==> src/rtl/irq_pkg.sv <==
// Shared types and constants for the four-source interrupt controller.
package irq_pkg;
    localparam int N_SRC = 4;
    localparam int ID_W  = 2;

    typedef enum logic [1:0] {
        IDLE = 2'd0,
        REQ  = 2'd1,
        SVC  = 2'd2
    } state_t;

    // Byte offset of a vector table entry: four bytes per source.
    function automatic logic [ID_W+1:0] vec_offset(input logic [ID_W-1:0] id);
        return {id, 2'b00};
    endfunction
endpackage

==> src/rtl/irq_ctrl_rr_arb4.sv <==
// Combinational round-robin arbiter over four eligible requests.
module rr_arb4
    import irq_pkg::*;
(
    input  logic [N_SRC-1:0] eligible,
    input  logic [ID_W-1:0]  last,
    output logic [ID_W-1:0]  grant_id,
    output logic             any
);
    logic [ID_W-1:0] w_idx;

    // Search from the lowest priority (last itself) to the highest (last+1),
    // so the final hit is the winner.
    always_comb begin
        grant_id = '0;
        w_idx    = '0;
        for (int i = N_SRC; i >= 1; i--) begin
            w_idx = last + ID_W'(i);
            if (eligible[w_idx]) begin
                grant_id = w_idx;
            end
        end
        any = |eligible;
    end
endmodule

==> src/rtl/irq_ctrl.sv <==
// Interrupt controller: edge capture, pending/mask registers and the
// irq/ack/eoi handshake FSM that offers one interrupt at a time.
module irq_ctrl
    import irq_pkg::*;
#(
    parameter int              PC_W     = 10,
    parameter logic [PC_W-1:0] VEC_BASE = 10'h3F0
) (
    input  logic             clk,
    input  logic             reset,
    input  logic [N_SRC-1:0] src,
    input  logic             mask_we,
    input  logic [N_SRC-1:0] mask_d,
    input  logic             ack,
    input  logic             eoi,
    output logic             irq,
    output logic [ID_W-1:0]  irq_id,
    output logic [PC_W-1:0]  irq_vec,
    output logic             busy,
    output logic [N_SRC-1:0] pending,
    output logic [N_SRC-1:0] mask_q
);
    logic [N_SRC-1:0] r_src_q;
    logic [N_SRC-1:0] r_pending;
    logic [N_SRC-1:0] r_mask_q;
    state_t           r_state;
    logic [ID_W-1:0]  r_irq_id;
    logic [ID_W-1:0]  r_last;
    logic             r_irq;
    logic             r_busy;

    logic [N_SRC-1:0] w_event;
    logic [N_SRC-1:0] w_eligible;
    logic [N_SRC-1:0] w_clr;
    logic [ID_W-1:0]  w_grant;
    logic             w_any;
    logic             w_ack_fire;
    state_t           w_state_next;

    assign w_event    = src & ~r_src_q;
    assign w_eligible = r_pending & r_mask_q;

    rr_arb4 u_arb (
        .eligible (w_eligible),
        .last     (r_last),
        .grant_id (w_grant),
        .any      (w_any)
    );

    always_comb begin
        w_state_next = r_state;
        w_ack_fire   = 1'b0;
        case (r_state)
            IDLE: if (w_any) w_state_next = REQ;
            REQ: begin
                if (ack) begin
                    w_state_next = SVC;
                    w_ack_fire   = 1'b1;
                end
            end
            SVC:  if (eoi) w_state_next = IDLE;
            default: w_state_next = IDLE;
        endcase
    end

    generate
        for (genvar gi = 0; gi < N_SRC; gi++) begin : g_clr
            assign w_clr[gi] = w_ack_fire && (r_irq_id == ID_W'(gi));
        end
    endgenerate

    always_ff @(posedge clk or negedge reset) begin
        if (!reset) begin
            r_src_q   <= '1;
            r_pending <= '0;
            r_mask_q  <= '0;
            r_state   <= IDLE;
            r_irq_id  <= '0;
            r_last    <= ID_W'(N_SRC - 1);
            r_irq     <= 1'b0;
            r_busy    <= 1'b0;
        end else begin
            r_src_q <= src;
            // A new edge in the ack cycle must survive the clear.
            r_pending <= (r_pending & ~w_clr) | w_event;
            if (mask_we) begin
                r_mask_q <= mask_d;
            end
            r_state <= w_state_next;
            if (r_state == IDLE && w_any) begin
                r_irq_id <= w_grant;
            end
            if (w_ack_fire) begin
                r_last <= r_irq_id;
            end
            r_irq  <= (w_state_next == REQ);
            r_busy <= (w_state_next == SVC);
        end
    end

    assign irq     = r_irq;
    assign irq_id  = r_irq_id;
    assign irq_vec = VEC_BASE + PC_W'(vec_offset(r_irq_id));
    assign busy    = r_busy;
    assign pending = r_pending;
    assign mask_q  = r_mask_q;
endmodule

==> config.mk <==
export PLATFORM = ihp-sg13g2
export DESIGN_NAME = irq_ctrl
export DESIGN_NICKNAME = d
export VERILOG_FILES = /design/src/rtl/irq_pkg.sv /design/src/rtl/irq_ctrl_rr_arb4.sv /design/src/rtl/irq_ctrl.sv
export SDC_FILE = /design/constraint.sdc
export NUM_CORES = 1
export LEC_CHECK = 0
export ABC_CLOCK_PERIOD_IN_PS = 1400
export BUFFER_PORTS_ARGS = -buffer_cell sg13g2_buf_2
export CAP_MARGIN = 20
export CORE_AREA = 17 17 80 83
export DETAILED_ROUTE_END_ITERATION = 7
export DIE_AREA = 0 0 97 100
export GPL_TIMING_DRIVEN = 0
export HOLD_SLACK_MARGIN = 0.12
export PLACE_DENSITY = 0.71
export SLEW_MARGIN = 20
export SYNTH_ARGS = -nofsm -noshare
export SYNTH_HDL_FRONTEND = slang
export SYNTH_SLANG_ARGS = --single-unit
==> constraint.sdc <==
create_clock -name clk -period 1.4 [get_ports clk]
set_input_delay 0 -clock clk [delete_from_list [all_inputs] [get_ports clk]]
set_output_delay 0 -clock clk [all_outputs]
set_load 0.005 [all_outputs]
=== Word-level counts from Yosys, hierarchy flattened ===
Cells that the tools add are included.

* Multiplexer cells: 18
* Equality and inequality tests: 7
* Order comparisons: 4
* Reduce and logical (&&, ||, !) cells: 8
* Bitwise logic cells: 6
* $add $sub $neg: 4

{| class="wikitable"
|+ Operator list
! operator !! number
|-
| $mux W2 || 7
|-
| $and A4 B4 Y4 || 3
|-
| $lt A2 B3 Y1 const B || 4
|-
| $bmux W1 S2 || 4
|-
| $eq A2 B2 Y1 const B || 4
|-
| $not A4 Y4 || 2
|-
| $add A5 B5 Y6 const A || 1
|-
| $eq A2 B1 Y1 const B || 3
|-
| $mux W1 || 6
|-
| $pmux W2 S3 || 1
|-
| $logic_and A1 B1 Y1 || 5
|-
| $add A2 B2 Y2 const B || 2
|-
| $logic_not A2 Y1 || 2
|-
| $or A4 B4 Y4 || 1
|-
| $reduce_or A4 Y1 || 1
|-
| $add A2 B1 Y2 const B || 1
|}

* Input bits: 13
* Register bits: 20
* Output and inout bits: 22

=== Depth between registers and ports, before layout ===
Gate-level depths: netlist of the first run.

* Depth in word-level cells: 7
* Depth in mapped cells: 5
* Depth with buffers taken out: 5

=== Cells and area by module ===
A second synthesis of the first run with hierarchy kept.

* Cell total of the unflattened synthesis: 89
* Area total of the unflattened synthesis: 1547.5 µm²

{| class="wikitable"
|+ Modules (own cells, without submodules)
! module !! times used !! cells each !! area an instance (µm²) !! sequential area each (µm²)
|-
| irq_ctrl || 1 || 74 || 1404.3 || 881.8
|-
| rr_arb4 || 1 || 15 || 143.2 || 0.0
|}

=== Worst setup path before layout of the first run ===
Ideal clock, no wire load.

* Path kind: reg2reg
* Start point: reg r_mask_q[3] (netlist: mask_q[3])
* End point: reg r_irq_id[0] (netlist: irq_id[0])
* Cell stages (with the launch flop): 6
* Setup time: 127 ps
* Data arrival time: 699 ps
* Path slack: 574 ps
* Cells stage by stage: dfrbpq_1 -> and2_2 -> nand4_1 -> and4_1 -> a21o_1 -> a22oi_1

* Cells in the longest elaborated chain, start to end: 7
* Elaborated cells on any way between the ends: 15

{| class="wikitable"
|+ RTL lines
! what !! line !! source
|-
| start, declared || irq_ctrl.sv:25 || <nowiki>logic [N_SRC-1:0] r_mask_q;</nowiki>
|-
| start signal, assigned || irq_ctrl.sv:87 || <nowiki>r_mask_q <= mask_d;</nowiki>
|-
| $and A4 B4 Y4 (*) || irq_ctrl.sv:41 || <nowiki>assign w_eligible = r_pending & r_mask_q;</nowiki>
|-
| $bmux W1 S2 || irq_ctrl_rr_arb4.sv:19 || <nowiki>if (eligible[w_idx]) begin</nowiki>
|-
| $mux W1 (implied by the code) || irq_ctrl_rr_arb4.sv:19 ||
|-
| $mux W2 (4 in a row) || irq_ctrl_rr_arb4.sv:19 ||
|-
| end signal, assigned || irq_ctrl.sv:91 || <nowiki>r_irq_id <= w_grant;</nowiki>
|-
| end, declared || irq_ctrl.sv:27 || <nowiki>logic [ID_W-1:0] r_irq_id;</nowiki>
|}

Mark *: on every way between the ends. The rest lies on a longest branch, timed or not. The select of a mux whose other input is x is not followed.
A chain may end at the register's enable or synchronous reset.

=== Worst setup path after layout of the first run ===
* Start point: reg r_last[0]
* End point: reg r_irq_id[0] (netlist: irq_id[0])

* Cells in the longest elaborated chain, start to end: 6
* Elaborated cells on any way between the ends: 15

{| class="wikitable"
|+ RTL lines
! what !! line !! source
|-
| start, declared || irq_ctrl.sv:28 || <nowiki>logic [ID_W-1:0] r_last;</nowiki>
|-
| start signal, assigned || irq_ctrl.sv:79 || <nowiki>r_last <= ID_W'(N_SRC - 1);</nowiki>
|-
| start signal, assigned || irq_ctrl.sv:94 || <nowiki>r_last <= r_irq_id;</nowiki>
|-
| $add A2 B2 Y2 / $bmux W1 S2 (equally long branches) || irq_ctrl_rr_arb4.sv:18, irq_ctrl_rr_arb4.sv:19 ||
|-
| $bmux W1 S2 / $mux W1 (equally long branches) || irq_ctrl_rr_arb4.sv:19 ||
|-
| $mux W1 (implied by the code) / $mux W2 (equally long branches) || irq_ctrl_rr_arb4.sv:19 ||
|-
| $mux W2 (2 in a row) || irq_ctrl_rr_arb4.sv:19 ||
|-
| $mux W2 (*) || irq_ctrl_rr_arb4.sv:19 ||
|}

Marked as above.

==> results of run 1 <==
## per-stage QoR
stage	power, mW	worst slack, ns	area (µm²)	util [%]
2_1_floorplan	1.24	0.574	1610	-
3_3_place_gp	1.43	0.523	1850	48.9
3_5_place_dp	1.45	0.457	1860	49.3
4_1_cts	1.67	0.422	2160	57.3
5_1_grt	1.77	0.335	2160	57.3
6_report	1.67	0.409	2160	57.3
## how the worst max path moves through the flow
stage          slack (ns)                     to  cells past startpoint
2_1_floorplan        0.57  irq_id[0]$_DFFE_PN0P_                      5
3_3_place_gp         0.52  irq_id[0]$_DFFE_PN0P_                      5
3_5_place_dp         0.46  irq_id[0]$_DFFE_PN0P_                      5
4_1_cts              0.42  mask_q[0]$_DFFE_PN0P_                      4
5_1_grt              0.34  irq_id[0]$_DFFE_PN0P_                      5
6_report             0.41  irq_id[0]$_DFFE_PN0P_                      5
## layout make-up
cell class / count / area, µm² / share of cell area [%]
Clock inverter: 2 / 10.9 / 0.504
Tie cell: 8 / 58.1 / 2.69
Timing Repair Buffer: 43 / 495 / 22.9
Sequential cell: 18 / 882 / 40.8
Buffer: 10 / 72.6 / 3.36
Multi-Input combinational cell: 51 / 543 / 25.1
Inverter: 10 / 54.4 / 2.52
Clock buffer: 5 / 45.4 / 2.10
## registers in the layout, summed over array words and instances, names as in the netlist
register and cells:
r_last 2, irq_id 2, r_state 1, mask_q 4, r_src_q 4, pending 4, busy 1
## cells by family after synthesis
group	count (synthesis)	synth area share, %
muxes	5	5.79
buffers and inverters	20	8.11
other	2	0.927
DFF	18	56.3
and+or+nand+nor	30	17.4
AOI/OAI and AO/OA	16	11.5
## synthesized netlist by cell type
cell type	count	area share [%]
dfrbpq_1	18	56
buf_1	10	4.6
inv_1	10	3.5
nand2_1	10	4.6
a22oi_1	7	4.9
mux2_1	5	5.8
a21o_1	3	2.4
and2_1	3	1.7
nand3_1	3	1.7
nand4_1	3	2.1
o21ai_1	3	1.7
a221oi_1	2	1.9
nand2b_1	2	1.2
nand3b_1	2	1.6
or2_1	2	1.2
a21oi_1	1	0.58
and2_2	1	0.70
and4_1	1	0.93
nor2_1	1	0.46
nor2b_1	1	0.58
nor3_1	1	0.58
tiehi	1	0.46
tielo	1	0.46
## cell usage in the layout, fill, tap and decap left out
master          n
buf_2          31
buf_1          12
o21ai_1         3
nand2_1        10
nor3_1          1
mux2_1          5
a21o_1          3
nand3b_1        2
and2_2          1
nand3_1         3
nor2b_1         1
dlygate4sd3_1  15
tiehi           6
and2_1          3
or2_1           2
inv_1          12
nand2b_1        2
a221oi_1        2
dfrbpq_1       18
and4_1          1
tielo           2
a21oi_1         1
nor2_1          1
a22oi_1         7
nand4_1         3
## worst reg2reg max path, delay by kind of cell, from the launching register on
family	cells	stage delay, ns
AO/OA/AOI/OAI	2	0.19
AND/OR/NAND/NOR	3	0.41
flip-flops	1	0.26
## per-layer routing
metal / track usage [%] / share of wire, %
Metal2: 16.1 / 55
Metal4: 0 / 8.0
Metal3: 7.18 / 37
Metal5: 0 / 0
## power by group through the flow
stage | Combinational (mW) | Sequential, mW | Clock [mW]
after floorplan | 0.266 | 0.977 | 0
after global placement | 0.430 | 0.998 | 0
after detailed placement | 0.443 | 1.01 | 0
after CTS | 0.476 | 0.999 | 0.192
after global routing | 0.538 | 1.01 | 0.219
final | 0.480 | 0.999 | 0.190
==> metrics.md, run 1 <==
| Metric | Value |
|---|---|
| Mapped Area | `1570 µm²` |
| Yosys Warn Count | `1` |
| Critical Path Max Stage Delay | `0.26 ns` |
| Pwr dens | `772 nW/µm²` |
| Max H-tree Level | `2` |
| Share of post-route cells with drive strength above 1 | `21.8%` |
| Seq cells post-synth | `18` |
| CP bufs+invs | `0` |
| Max-slew violation count | `0` |
| Worst Hold Launch | `src[2]` |
| CP Launch Type | `register` |
| Reg power frac | `59.9%` |
| Cts bufs inserted | `5` |
| Critical R2R Launch | `r_last[0]$_DFFE_PN1P_` |
| Worst-case clock buffer depth | `2` |
| Worst-path clk slew | `0.06 ns` |
| Synth Area per Inst | `17.2 µm²` |
| Core Rows | `16` |
| Hold EP | `r_src_q[2]$_DFF_PN1_` |
| Starting Density | `41.5%` |
| Sink Count | `18` |
| Worst Setup End Kind | `register` |
| Syn Inst Count | `91` |
| CP max stage cell | `dfrbpq_1` |
| Status | `finished clean` |
| Detail Route Antenna Nets | `0` |
| Root Buffer | `buf_2` |
| Antenna diodes | `0` |
| Largest net degree at the start of global routing | `9` |
| Final hold violations | `0` |
| Setup slack, reg-to-reg | `0.41 ns` |
| Final Skew | `0.00867 ns` |
| First-pass GRT wire length | `5370 µm` |
| Fin crit share | `70.8%` |
| Min Tclk post-route | `0.991 ns` |
| Sw frac | `27.0%` |
| RSZ-0062 raised after global routing | `false` |
| Number of global-route vias before repair | `789` |
| Total number of vias | `803` |
| Post-Route Setup TNS | `0 ns` |
| Initial DRC count | `96` |
| HP Class | `input pin to register` |
| WP data arrival | `1.05 ns` |
| Initial antenna violation count | `0` |
| Max-fanout violation count | `0` |
| Nets | `160` |
| Total Routing Usage GR | `5.47%` |
| Hold Buf Count CTS | `15` |
| Critical path, cell by cell | `and2_1, nand4_1, and4_1, a21o_1, a22oi_1` |
| Maximum clock rate | `1010 MHz` |
| TritonCTS clock tree | `done` |
| Post-DR vias/cell | `5.46` |
| Fill cells | `210` |
| Routed wl Metal4 | `278 µm` |
| Sequential share of the synthesized area | `56.3%` |
| Least-Margin Pin Slew | `0.249 ns` |
| Die width | `97 µm` |
| Cts repair resizes | `0` |
| Core box area | `3770 µm²` |
| Cell Count Post-Placement | `125` |
| Final wirelength | `3460 µm` |
| I/O pin cnt | `35` |
| Clock latency at the later pin of the worst-skew pair | `0.19 ns` |
| Die height | `100 µm` |
| Reg-to-Reg End | `irq_id[0]$_DFFE_PN0P_` |
| Layout Cells excl Fill | `147` |
| Kind of critical path | `register to register` |
| Syn-to-layout area delta | `38.0%` |
| Max-Cap Viols | `0` |
| HPWL after DPL | `2640 µm` |
| Combinational power share | `28.7%` |
| Wire length on Metal2 | `1910 µm` |
| Setup Buffers After CTS | `0` |
| R2r worst-path depth | `5` |
| Global route total overflow | `0` |
| Routed length per placed instance | `23.5 µm` |
| N_taps | `0` |
| Setup violators final | `0` |
| GPL Wtd Cong | `0.470` |
| First-pass detailed-route iteration total | `4` |
| Maximum fanout along the worst path | `7` |
| Static leakage | `115 nW` |
| Post-synthesis cell type count | `23` |
| Clk pwr share | `11.4%` |
| Slew margin rel. | `90.1%` |
| Maximum vdd drop | `8060 µV` |
| Worst setup path start | `r_last[0]$_DFFE_PN1P_` |
| Remaining DRCs | `0` |
| Hold path cells | `3` |
| Critical Path RT | `1.46 ns` |
| Pint | `1.22 mW` |
| Die Area | `9700 µm²` |
| Hold_ws | `0.275 ns` |
| Delay-heaviest family, CP | `simple AND/OR/NAND/NOR gates` |
| P_sw | `0.451 mW` |
| DR WL Metal3 | `1270 µm` |
| Port Buf Inserts | `26` |
Note: power is estimated with default switching activity, not from simulation.
==> inputs of run 2 (changes only) <==
--- a/config.mk
+++ b/config.mk
@@ -5,7 +5,7 @@
 export SDC_FILE = /design/constraint.sdc
 export NUM_CORES = 1
 export LEC_CHECK = 0
-export ABC_CLOCK_PERIOD_IN_PS = 1400
+export ABC_CLOCK_PERIOD_IN_PS = 900
 export BUFFER_PORTS_ARGS = -buffer_cell sg13g2_buf_2
 export CAP_MARGIN = 20
 export CORE_AREA = 17 17 80 83
@@ -13,7 +13,7 @@
 export DIE_AREA = 0 0 97 100
 export GPL_TIMING_DRIVEN = 0
 export HOLD_SLACK_MARGIN = 0.12
-export PLACE_DENSITY = 0.71
+export PLACE_DENSITY = 0.74
 export SLEW_MARGIN = 20
 export SYNTH_ARGS = -nofsm -noshare
 export SYNTH_HDL_FRONTEND = slang
==> constraint.sdc (replaced) <==
create_clock -name clk -period 0.9 [get_ports clk]
set_input_delay 0 -clock clk [delete_from_list [all_inputs] [get_ports clk]]
set_output_delay 0 -clock clk [all_outputs]
set_load 0.005 [all_outputs]
==> run 2 against run 1 <==
Sequential power is 58% higher. Critical path depth stayed put. Die area stayed put. Global-route usage is 0.16 points lower. Combinational power is 64% higher. Clock power is 57% higher. Count of clock-buffer cells in the layout stayed put. Non-clock buffer count is 5 higher. Final area is 2.7% higher. First-iteration DRC count is 24% lower. Cell count is 3.4% higher. Critical path type unchanged. Largest power group unchanged.
==> metrics.md, run 2 (synthesis results as in run 1) <==
| Metric | Value |
|---|---|
| Critical R2R Launch | `mask_q[3]$_DFFE_PN0P_` |
| Maximum fanout along the worst path | `5 (-2)` |
| Core Rows | `16 (unchanged)` |
| Setup WS post-layout | `0.000272 ns (-0.408 ns)` |
| Initial antenna violation count | `0 (unchanged)` |
| P_sw | `0.718 mW (+59%)` |
| Area occupied by multi-input gates | `546 µm² (+0.67%)` |
| Nets | `165 (+3.1%)` |
| Sw frac | `26.9% (-0.13 points)` |
| FF+latch area | `898 µm² (+1.9%)` |
| TritonCTS clock tree | `done` |
| First-pass detailed-route iteration total | `4 (unchanged)` |
| Max H-tree Level | `2 (unchanged)` |
| Maximum vdd drop | `11,100 µV (+38%)` |
| Port Buf Inserts | `26 (unchanged)` |
| Setup violators final | `0 (unchanged)` |
| Fin crit share | `100% (+29 points)` |
| Routed wl Metal4 | `207 µm (-26%)` |
| Critical Path RT | `0.98 ns (-0.48 ns)` |
| Die width | `97 µm (unchanged)` |
| Maximum clock rate | `1110 MHz (+10%)` |
| Max-slew violation count | `0 (unchanged)` |
| N_taps | `0 (unchanged)` |
| Slew margin rel. | `90.6% (+0.49 points)` |
| Final wirelength | `3520 µm (+1.7%)` |
| Combinational power share | `29.6% (+0.9 points)` |
| Initial DRC count | `73 (-24%)` |
| Reg power frac | `59.3% (-0.6 points)` |
| Antenna diodes | `0 (unchanged)` |
| WP data arrival | `0.98 ns (-0.07 ns)` |
| Setup slack, reg-to-reg | `0.0003 ns (-0.41 ns)` |
| Min Tclk post-route | `0.900 ns (-0.0918 ns)` |
| Detail Route Antenna Nets | `0 (unchanged)` |
| GPL Wtd Cong | `0.480 (+2.0%)` |
| Worst Setup End Kind | `register` |
| Place WS | `-0.0292 ns (-0.486 ns)` |
| Number of global-route vias before repair | `817 (+3.5%)` |
| Worst-case clock buffer depth | `2 (unchanged)` |
| Largest net degree at the start of global routing | `9 (unchanged)` |
| Total number of vias | `815 (+1.5%)` |
| Share of post-route cells with drive strength above 1 | `28.3% (+6.5 points)` |
| HPWL after DPL | `2510 µm (-5.0%)` |
| Die Area | `9700 µm² (unchanged)` |
| Syn-to-layout area delta | `41.7%` |
| First-pass GRT wire length | `5300 µm (-1.3%)` |
| Routed length per placed instance | `23.2 µm (-1.7%)` |
| Most frequent cells in the layout | `buf_2, buf_1, dlygate4sd3_1, inv_1, nand2_1` |
| Final Skew | `0.00579 ns (-0.00287 ns)` |
| Post-DR vias/cell | `5.36 (-1.8%)` |
| Worst setup path start | `mask_q[3]$_DFFE_PN0P_` |
| Wire length on Metal2 | `2010 µm (+5.5%)` |
| R2r worst-path depth | `5 (unchanged)` |
| Clock latency at the later pin of the worst-skew pair | `0.19 ns (about the same)` |
| Core box area | `3770 µm² (unchanged)` |
| Die height | `100 µm (unchanged)` |
| Root Buffer | `buf_2` |
| Least-Margin Pin Slew | `0.237 ns (-0.0122 ns)` |
| Global route total overflow | `0 (unchanged)` |
| Static leakage | `111 nW (-3.7%)` |
| HP Class | `input pin to async pin` |
| Commonest non-fill, non-tap cell in the layout | `buf_2` |
| Max-Cap Viols | `0 (unchanged)` |
| Pwr dens | `1200 nW/µm² (+56%)` |
| Final hold violations | `0 (unchanged)` |
| RSZ-0062 raised after global routing | `true` |
| Worst-path clk slew | `0.06 ns (about the same)` |
| Fill cells | `209 (-0.48%)` |
| Clk pwr share | `11.2% (-0.2 points)` |
| Cts bufs inserted | `5 (unchanged)` |
| Kind of critical path | `register to register` |
| Sink Count | `18 (unchanged)` |
| Reg-to-Reg End | `irq_id[1]$_DFFE_PN0P_` |
| Tot Pwr | `2.67 mW (+60%)` |
| Status | `finished clean` |
| Starting Density | `41.5% (unchanged)` |
| Remaining DRCs | `0 (unchanged)` |
| Pint | `1.95 mW (+60%)` |
| DR WL Metal3 | `1300 µm (+1.9%)` |
| I/O pin cnt | `35 (unchanged)` |
| Max-fanout violation count | `0 (unchanged)` |
| CP Launch Type | `register` |
| Total Routing Usage GR | `5.32% (-0.16 points)` |
## run 2: changes by cell type in the layout (fill, tap and decap cells not counted), sizes merged
cell  change
buf       +5
## run 2: worst max-delay path: stages (launching register included)
cell      delay [ns]
dfrbpq_2        0.22
and2_2          0.11
buf_1           0.10
a221oi_1        0.09
a221oi_1        0.13
mux2_1          0.13
## run 2: stage by stage
step / TNS, ns / hold slack, ns / utilization [%] / instance area (µm²) / cells
after floorplan: 0 / 0.0508 / - / 1610 / 97
after global placement: 0 / 0.118 / 48.9 / 1850 / 123
after detailed placement: -0.0292 / 0.120 / 49.3 / 1860 / 125
after CTS: 0 / 0.239 / 57.5 / 2170 / 147
after global routing: -0.0900 / 0.234 / 58.8 / 2220 / 152
final: 0 / 0.235 / 58.8 / 2220 / 152
## run 2: power groups by stage
stage / sequential (mW) / clock, mW / combinational [mW]
floorplan: 1.52 / 0 / 0.414
detailed placement: 1.58 / 0 / 0.687
global route: 1.60 / 0.329 / 0.885
finish: 1.58 / 0.298 / 0.789
CTS: 1.57 / 0.300 / 0.744
global placement: 1.56 / 0 / 0.664
## run 2: final cells by class
type	count	area share [%]
Buffer	10	3.27
Clock buffer	5	2.04
Clock inverter	2	0.491
Inverter	10	2.53
Multi-Input combinational cell	51	24.6
Sequential cell	18	40.5
Tie cell	8	2.62
Timing Repair Buffer	48	24.0
## run 2: how the worst max path moves through the flow
stage / to / cells past startpoint / slack (ns)
2_1_floorplan: irq_id[0]$_DFFE_PN0P_ / 5 / 0.07
3_3_place_gp: irq_id[0]$_DFFE_PN0P_ / 5 / 0.005
3_5_place_dp: irq_id[0]$_DFFE_PN0P_ / 5 / -0.03
4_1_cts: irq_id[0]$_DFFE_PN0P_ / 5 / 0.01
5_1_grt: irq_id[0]$_DFFE_PN0P_ / 6 / -0.04
6_report: irq_id[1]$_DFFE_PN0P_ / 5 / 0.0003
## run 2: timing repair
item                                    CTS  global route
pin swaps                                 1             6
hold buffers                             15             0
gates resized for setup                   4             7
setup buffers                             0             5
hold endpoints to repair                 19             0
endpoints found under the setup margin    1             6
## run 2: per-layer routing
metal	GRT usage, %	share of wire [%]	vias to the layer above
Metal5	0	0	-
Metal4	0.586	5.9	0
Metal3	7.37	37	32
Metal2	14.5	57	351
Metal1	-	-	432
==> inputs of run 3 (changes only) <==
--- a/config.mk
+++ b/config.mk
@@ -5,6 +5,7 @@
 export SDC_FILE = /design/constraint.sdc
 export NUM_CORES = 1
 export LEC_CHECK = 0
+export ABC_AREA = 1
 export ABC_CLOCK_PERIOD_IN_PS = 900
 export BUFFER_PORTS_ARGS = -buffer_cell sg13g2_buf_2
 export CAP_MARGIN = 20
@@ -13,7 +14,7 @@
 export DIE_AREA = 0 0 97 100
 export GPL_TIMING_DRIVEN = 0
 export HOLD_SLACK_MARGIN = 0.12
-export PLACE_DENSITY = 0.74
+export PLACE_DENSITY = 0.77
 export SLEW_MARGIN = 20
 export SYNTH_ARGS = -nofsm -noshare
 export SYNTH_HDL_FRONTEND = slang
==> run 3 against run 2 <==
Fmax fell by 5.6%. The flow now finishes with violations (setup timing). Worst setup slack got worse by 0.054 ns. Final area rose by 5.9%. Sequential power barely moved. Clock skew rose by 0.0021 ns. Synthesized cell count rose by 22%.
==> metrics.md, run 3 <==
| Metric | Value |
|---|---|
| Syn-to-layout area delta | `39.8%` |
| Max-slew violation count | `0 (unchanged)` |
| Initial antenna violation count | `0 (unchanged)` |
| Number of global-route vias before repair | `846 (+3.5%)` |
| Global route total overflow | `0 (unchanged)` |
| Maximum fanout along the worst path | `6 (+1)` |
| Layout Cells excl Fill | `174 (+14%)` |
| Max-Cap Viols | `0 (unchanged)` |
| Routed length per placed instance | `21.7 µm (-6.2%)` |
| Sink Count | `18 (unchanged)` |
| Delay-heaviest family, CP | `simple AND/OR/NAND/NOR gates` |
| Seq cells post-synth | `18 (unchanged)` |
| Post-synth top area share | `52.5% (-3.8 points)` |
| RSZ-0062 raised after global routing | `true` |
| Critical Path RT | `0.98 ns (about the same)` |
| Leading area contributor after synthesis | `dfrbpq_1` |
| Least-Margin Pin Slew | `0.227 ns (-0.00962 ns)` |
| Worst-case clock buffer depth | `2 (unchanged)` |
| Die height | `100 µm (unchanged)` |
| Setup violators final | `2 (+2)` |
| Setup WS post-layout | `-0.0533 ns (-0.0535 ns)` |
| Remaining DRCs | `0 (unchanged)` |
| Most frequent cells in the layout | `buf_2, buf_1, inv_1, nand2_1, dlygate4sd3_1` |
| Core Rows | `16 (unchanged)` |
| Sw frac | `32.8% (+5.9 points)` |
| Final hold violations | `0 (unchanged)` |
| Kind of critical path | `register to register` |
| Synth Area per Inst | `15.1 µm² (-12%)` |
| Total Routing Usage GR | `5.87% (+0.56 points)` |
| Fill cells | `191 (-8.6%)` |
| Final Skew | `0.00788 ns (+0.00208 ns)` |
| Cts bufs inserted | `5 (unchanged)` |
| Area occupied by multi-input gates | `619 µm² (+13%)` |
| Commonest non-fill, non-tap cell in the layout | `buf_2` |
| Final wirelength | `3780 µm (+7.4%)` |
| Pint | `2.01 mW (+2.8%)` |
| First-pass GRT wire length | `5830 µm (+10%)` |
| Clk pwr share | `10.4% (-0.8 points)` |
| Die width | `97 µm (unchanged)` |
| Detail Route Antenna Nets | `0 (unchanged)` |
| Core box area | `3770 µm² (unchanged)` |
| Fin crit share | `106% (+5.9 points)` |
| Clock latency at the later pin of the worst-skew pair | `0.20 ns (about the same)` |
| N_taps | `0 (unchanged)` |
| Slew margin rel. | `90.9% (+0.38 points)` |
| Simple-gate share of the synthesized area | `21.2% (+3.8 points)` |
| Largest family of logic cells by synthesized area | `simple AND/OR/NAND/NOR gates` |
| First-pass detailed-route iteration total | `4 (unchanged)` |
| Max H-tree Level | `2 (unchanged)` |
| Static leakage | `107 nW (-2.9%)` |
| XOR/XNOR share of the synthesized area | `0.864% (+0.86 points)` |
| Top post-synthesis cells by area | `dfrbpq_1, o21ai_1, nand2_1, nand3_1, inv_1` |
| Post-DR vias/cell | `5.16 (-3.7%)` |
| TritonCTS clock tree | `done` |
| Hold_ws | `0.224 ns (-0.0109 ns)` |
| Sequential share of the synthesized area | `52.5% (-3.8 points)` |
| Cell Count Post-Placement | `145 (+16%)` |
| Critical path, cell by cell | `inv_4, nand3_1, a21oi_1, nor2_2, nand2_2, nand2_2, nand2_2, nand3_1, nand2_1` |
| CP bufs+invs | `1 (unchanged)` |
| Pwr dens | `1270 nW/µm² (+5.5%)` |
| Max-fanout violation count | `0 (unchanged)` |
| Total number of vias | `898 (+10%)` |
| Root Buffer | `buf_2` |
| GPL Wtd Cong | `0.479 (-0.15%)` |
| Port Buf Inserts | `26 (unchanged)` |
| I/O pin cnt | `35 (unchanged)` |
| Mux cell area share after synthesis | `4.32% (-1.5 points)` |
| CP most frequent cell | `nand2_2` |
| Top post-synthesis cells by count | `dfrbpq_1, nand2_1, inv_1` |
| Antenna diodes | `0 (unchanged)` |
| Status | `complete, but fails checks` |
| Maximum clock rate | `1050 MHz (-5.6%)` |
| Initial DRC count | `128 (+75%)` |
| Die Area | `9700 µm² (unchanged)` |
| Failing checks | `setup timing` |
| WP data arrival | `1.03 ns (+0.05 ns)` |
| Worst Setup End Kind | `register` |
| FF+latch area | `893 µm² (-0.61%)` |
| Top-count cell post-synth | `dfrbpq_1` |
| CP Launch Type | `register` |
| Tot Pwr | `2.98 mW (+12%)` |
| CP max stage cell | `dfrbpq_2` |
| Syn Inst Count | `111 (+22%)` |
| HPWL after DPL | `2670 µm (+6.4%)` |
| Place WS | `-0.0573 ns (-0.0281 ns)` |
| Combinational power share | `37.6% (+8.0 points)` |
| Reg power frac | `52.0% (-7.3 points)` |
| Post-synthesis cell type count | `21 (-8.7%)` |
| Mapped Area | `1680 µm² (+7.3%)` |
| Nets | `187 (+13%)` |
| Maximum vdd drop | `13,000 µV (+18%)` |
| Worst-path clk slew | `0.07 ns (about the same)` |
| Critical Path Max Stage Delay | `0.23 ns (about the same)` |
| Yosys Warn Count | `1 (unchanged)` |
| Main flop type after synthesis | `dfrbpq_1` |
| Starting Density | `44.5% (+3.0 points)` |
| Largest net degree at the start of global routing | `9 (unchanged)` |
| Compound-Gate Fraction of Synth Area | `10.0% (-1.4 points)` |
| Min Tclk post-route | `0.953 ns (+0.0535 ns)` |
| Final Util | `62.3% (+3.5 points)` |
| Share of post-route cells with drive strength above 1 | `28.7% (+0.45 points)` |
| P_sw | `0.977 mW (+36%)` |
| HP Class | `input pin to async pin` |
run 3: cell count changes after synthesis, moves of 3 or more:
cell / previous run / this run
nand2_1: 10 / 16
a21o_1: 3 / 0
and2_1: 3 / 0
nand3_1: 3 / 10
o21ai_1: 3 / 14
a22oi_1: 7 / 0
nor2_1: 1 / 4
nand2_2: 0 / 5
inv_1: 10 / 15
run 3: what timing repair did:
| item | CTS | global route |
|---|---|---|
| setup endpoints to repair | 2 | 6 |
| endpoints found under the hold margin | 19 | 0 |
| setup buffers | 1 | 6 |
| hold buffers | 15 | 0 |
| gates resized for setup | 3 | 7 |
| pin swaps | 2 | 2 |
run 3: through the flow:
stage	setup TNS [ns]	cell area, µm²
after floorplan	0	1720
after global placement	-0.0767	1960
after detailed placement	-0.110	1970
after CTS	-0.0315	2290
after global routing	-0.252	2350
final	-0.0703	2350
run 3: routing by layer:
metal | GRT usage, % | share of wire [%] | vias up | wire [µm]
Metal5 | 0 | 0 | - | 0
Metal4 | 0 | 5.7 | 0 | 214
Metal3 | 7.63 | 37 | 30 | 1400
Metal2 | 17.4 | 57 | 392 | 2170
Metal1 | - | - | 476 | -
run 3: power by group through the flow:
stage	clock network, mW	logic [mW]	registers, mW
floorplan	0	0.656	1.51
global placement	0	0.948	1.53
detailed placement	0	0.979	1.54
CTS	0.309	1.05	1.54
global route	0.349	1.25	1.58
finish	0.310	1.12	1.55
run 3: cell families after synthesis:
family          after synthesis
simple gates                 41
buf+inv                      27
compound gates               18
flops                        18
mux                           4
other cells                   2
xor+xnor                      1
run 3: area by class of cell:
| type | count | share of cell area [%] |
|---|---|---|
| inverter | 17 | 4.48 |
| sequential | 18 | 38.0 |
| timing repair buffer | 50 | 23.2 |
| multi-input combinational | 64 | 26.3 |
| tie | 8 | 2.47 |
| clock buffer | 5 | 1.93 |
| buffer | 10 | 3.09 |
| clock inverter | 2 | 0.463 |
run 3: path summary, 6_finish.rpt:
kind | startpoint | endpoint | slack [ns] | depth (start not counted)
min in group clk | r_src_q[1]$_DFF_PN1_ | pending[1]$_DFF_PN0_ | 0.27 | 2
worst min-delay path | reset | busy$_DFF_PN0_ | 0.22 | 2
worst max register to register | r_last[0]$_DFFE_PN1P_ | irq_id[0]$_DFFE_PN0P_ | -0.05 | 9
max in group asynchronous | reset | mask_q[0]$_DFFE_PN0P_ | 0.39 | 3
worst max-delay path | r_last[0]$_DFFE_PN1P_ | irq_id[0]$_DFFE_PN0P_ | -0.05 | 9
worst min register to register | r_src_q[1]$_DFF_PN1_ | pending[1]$_DFF_PN0_ | 0.27 | 2
run 3: worst reg2reg max path, stage delays in order (launching register included):
cell and delay (ns):
dfrbpq_2 0.23, inv_4 0.06, nand3_1 0.13, a21oi_1 0.13, nor2_2 0.06, nand2_2 0.04, nand2_2 0.05, nand2_2 0.03
nand3_1 0.07, nand2_1 0.05
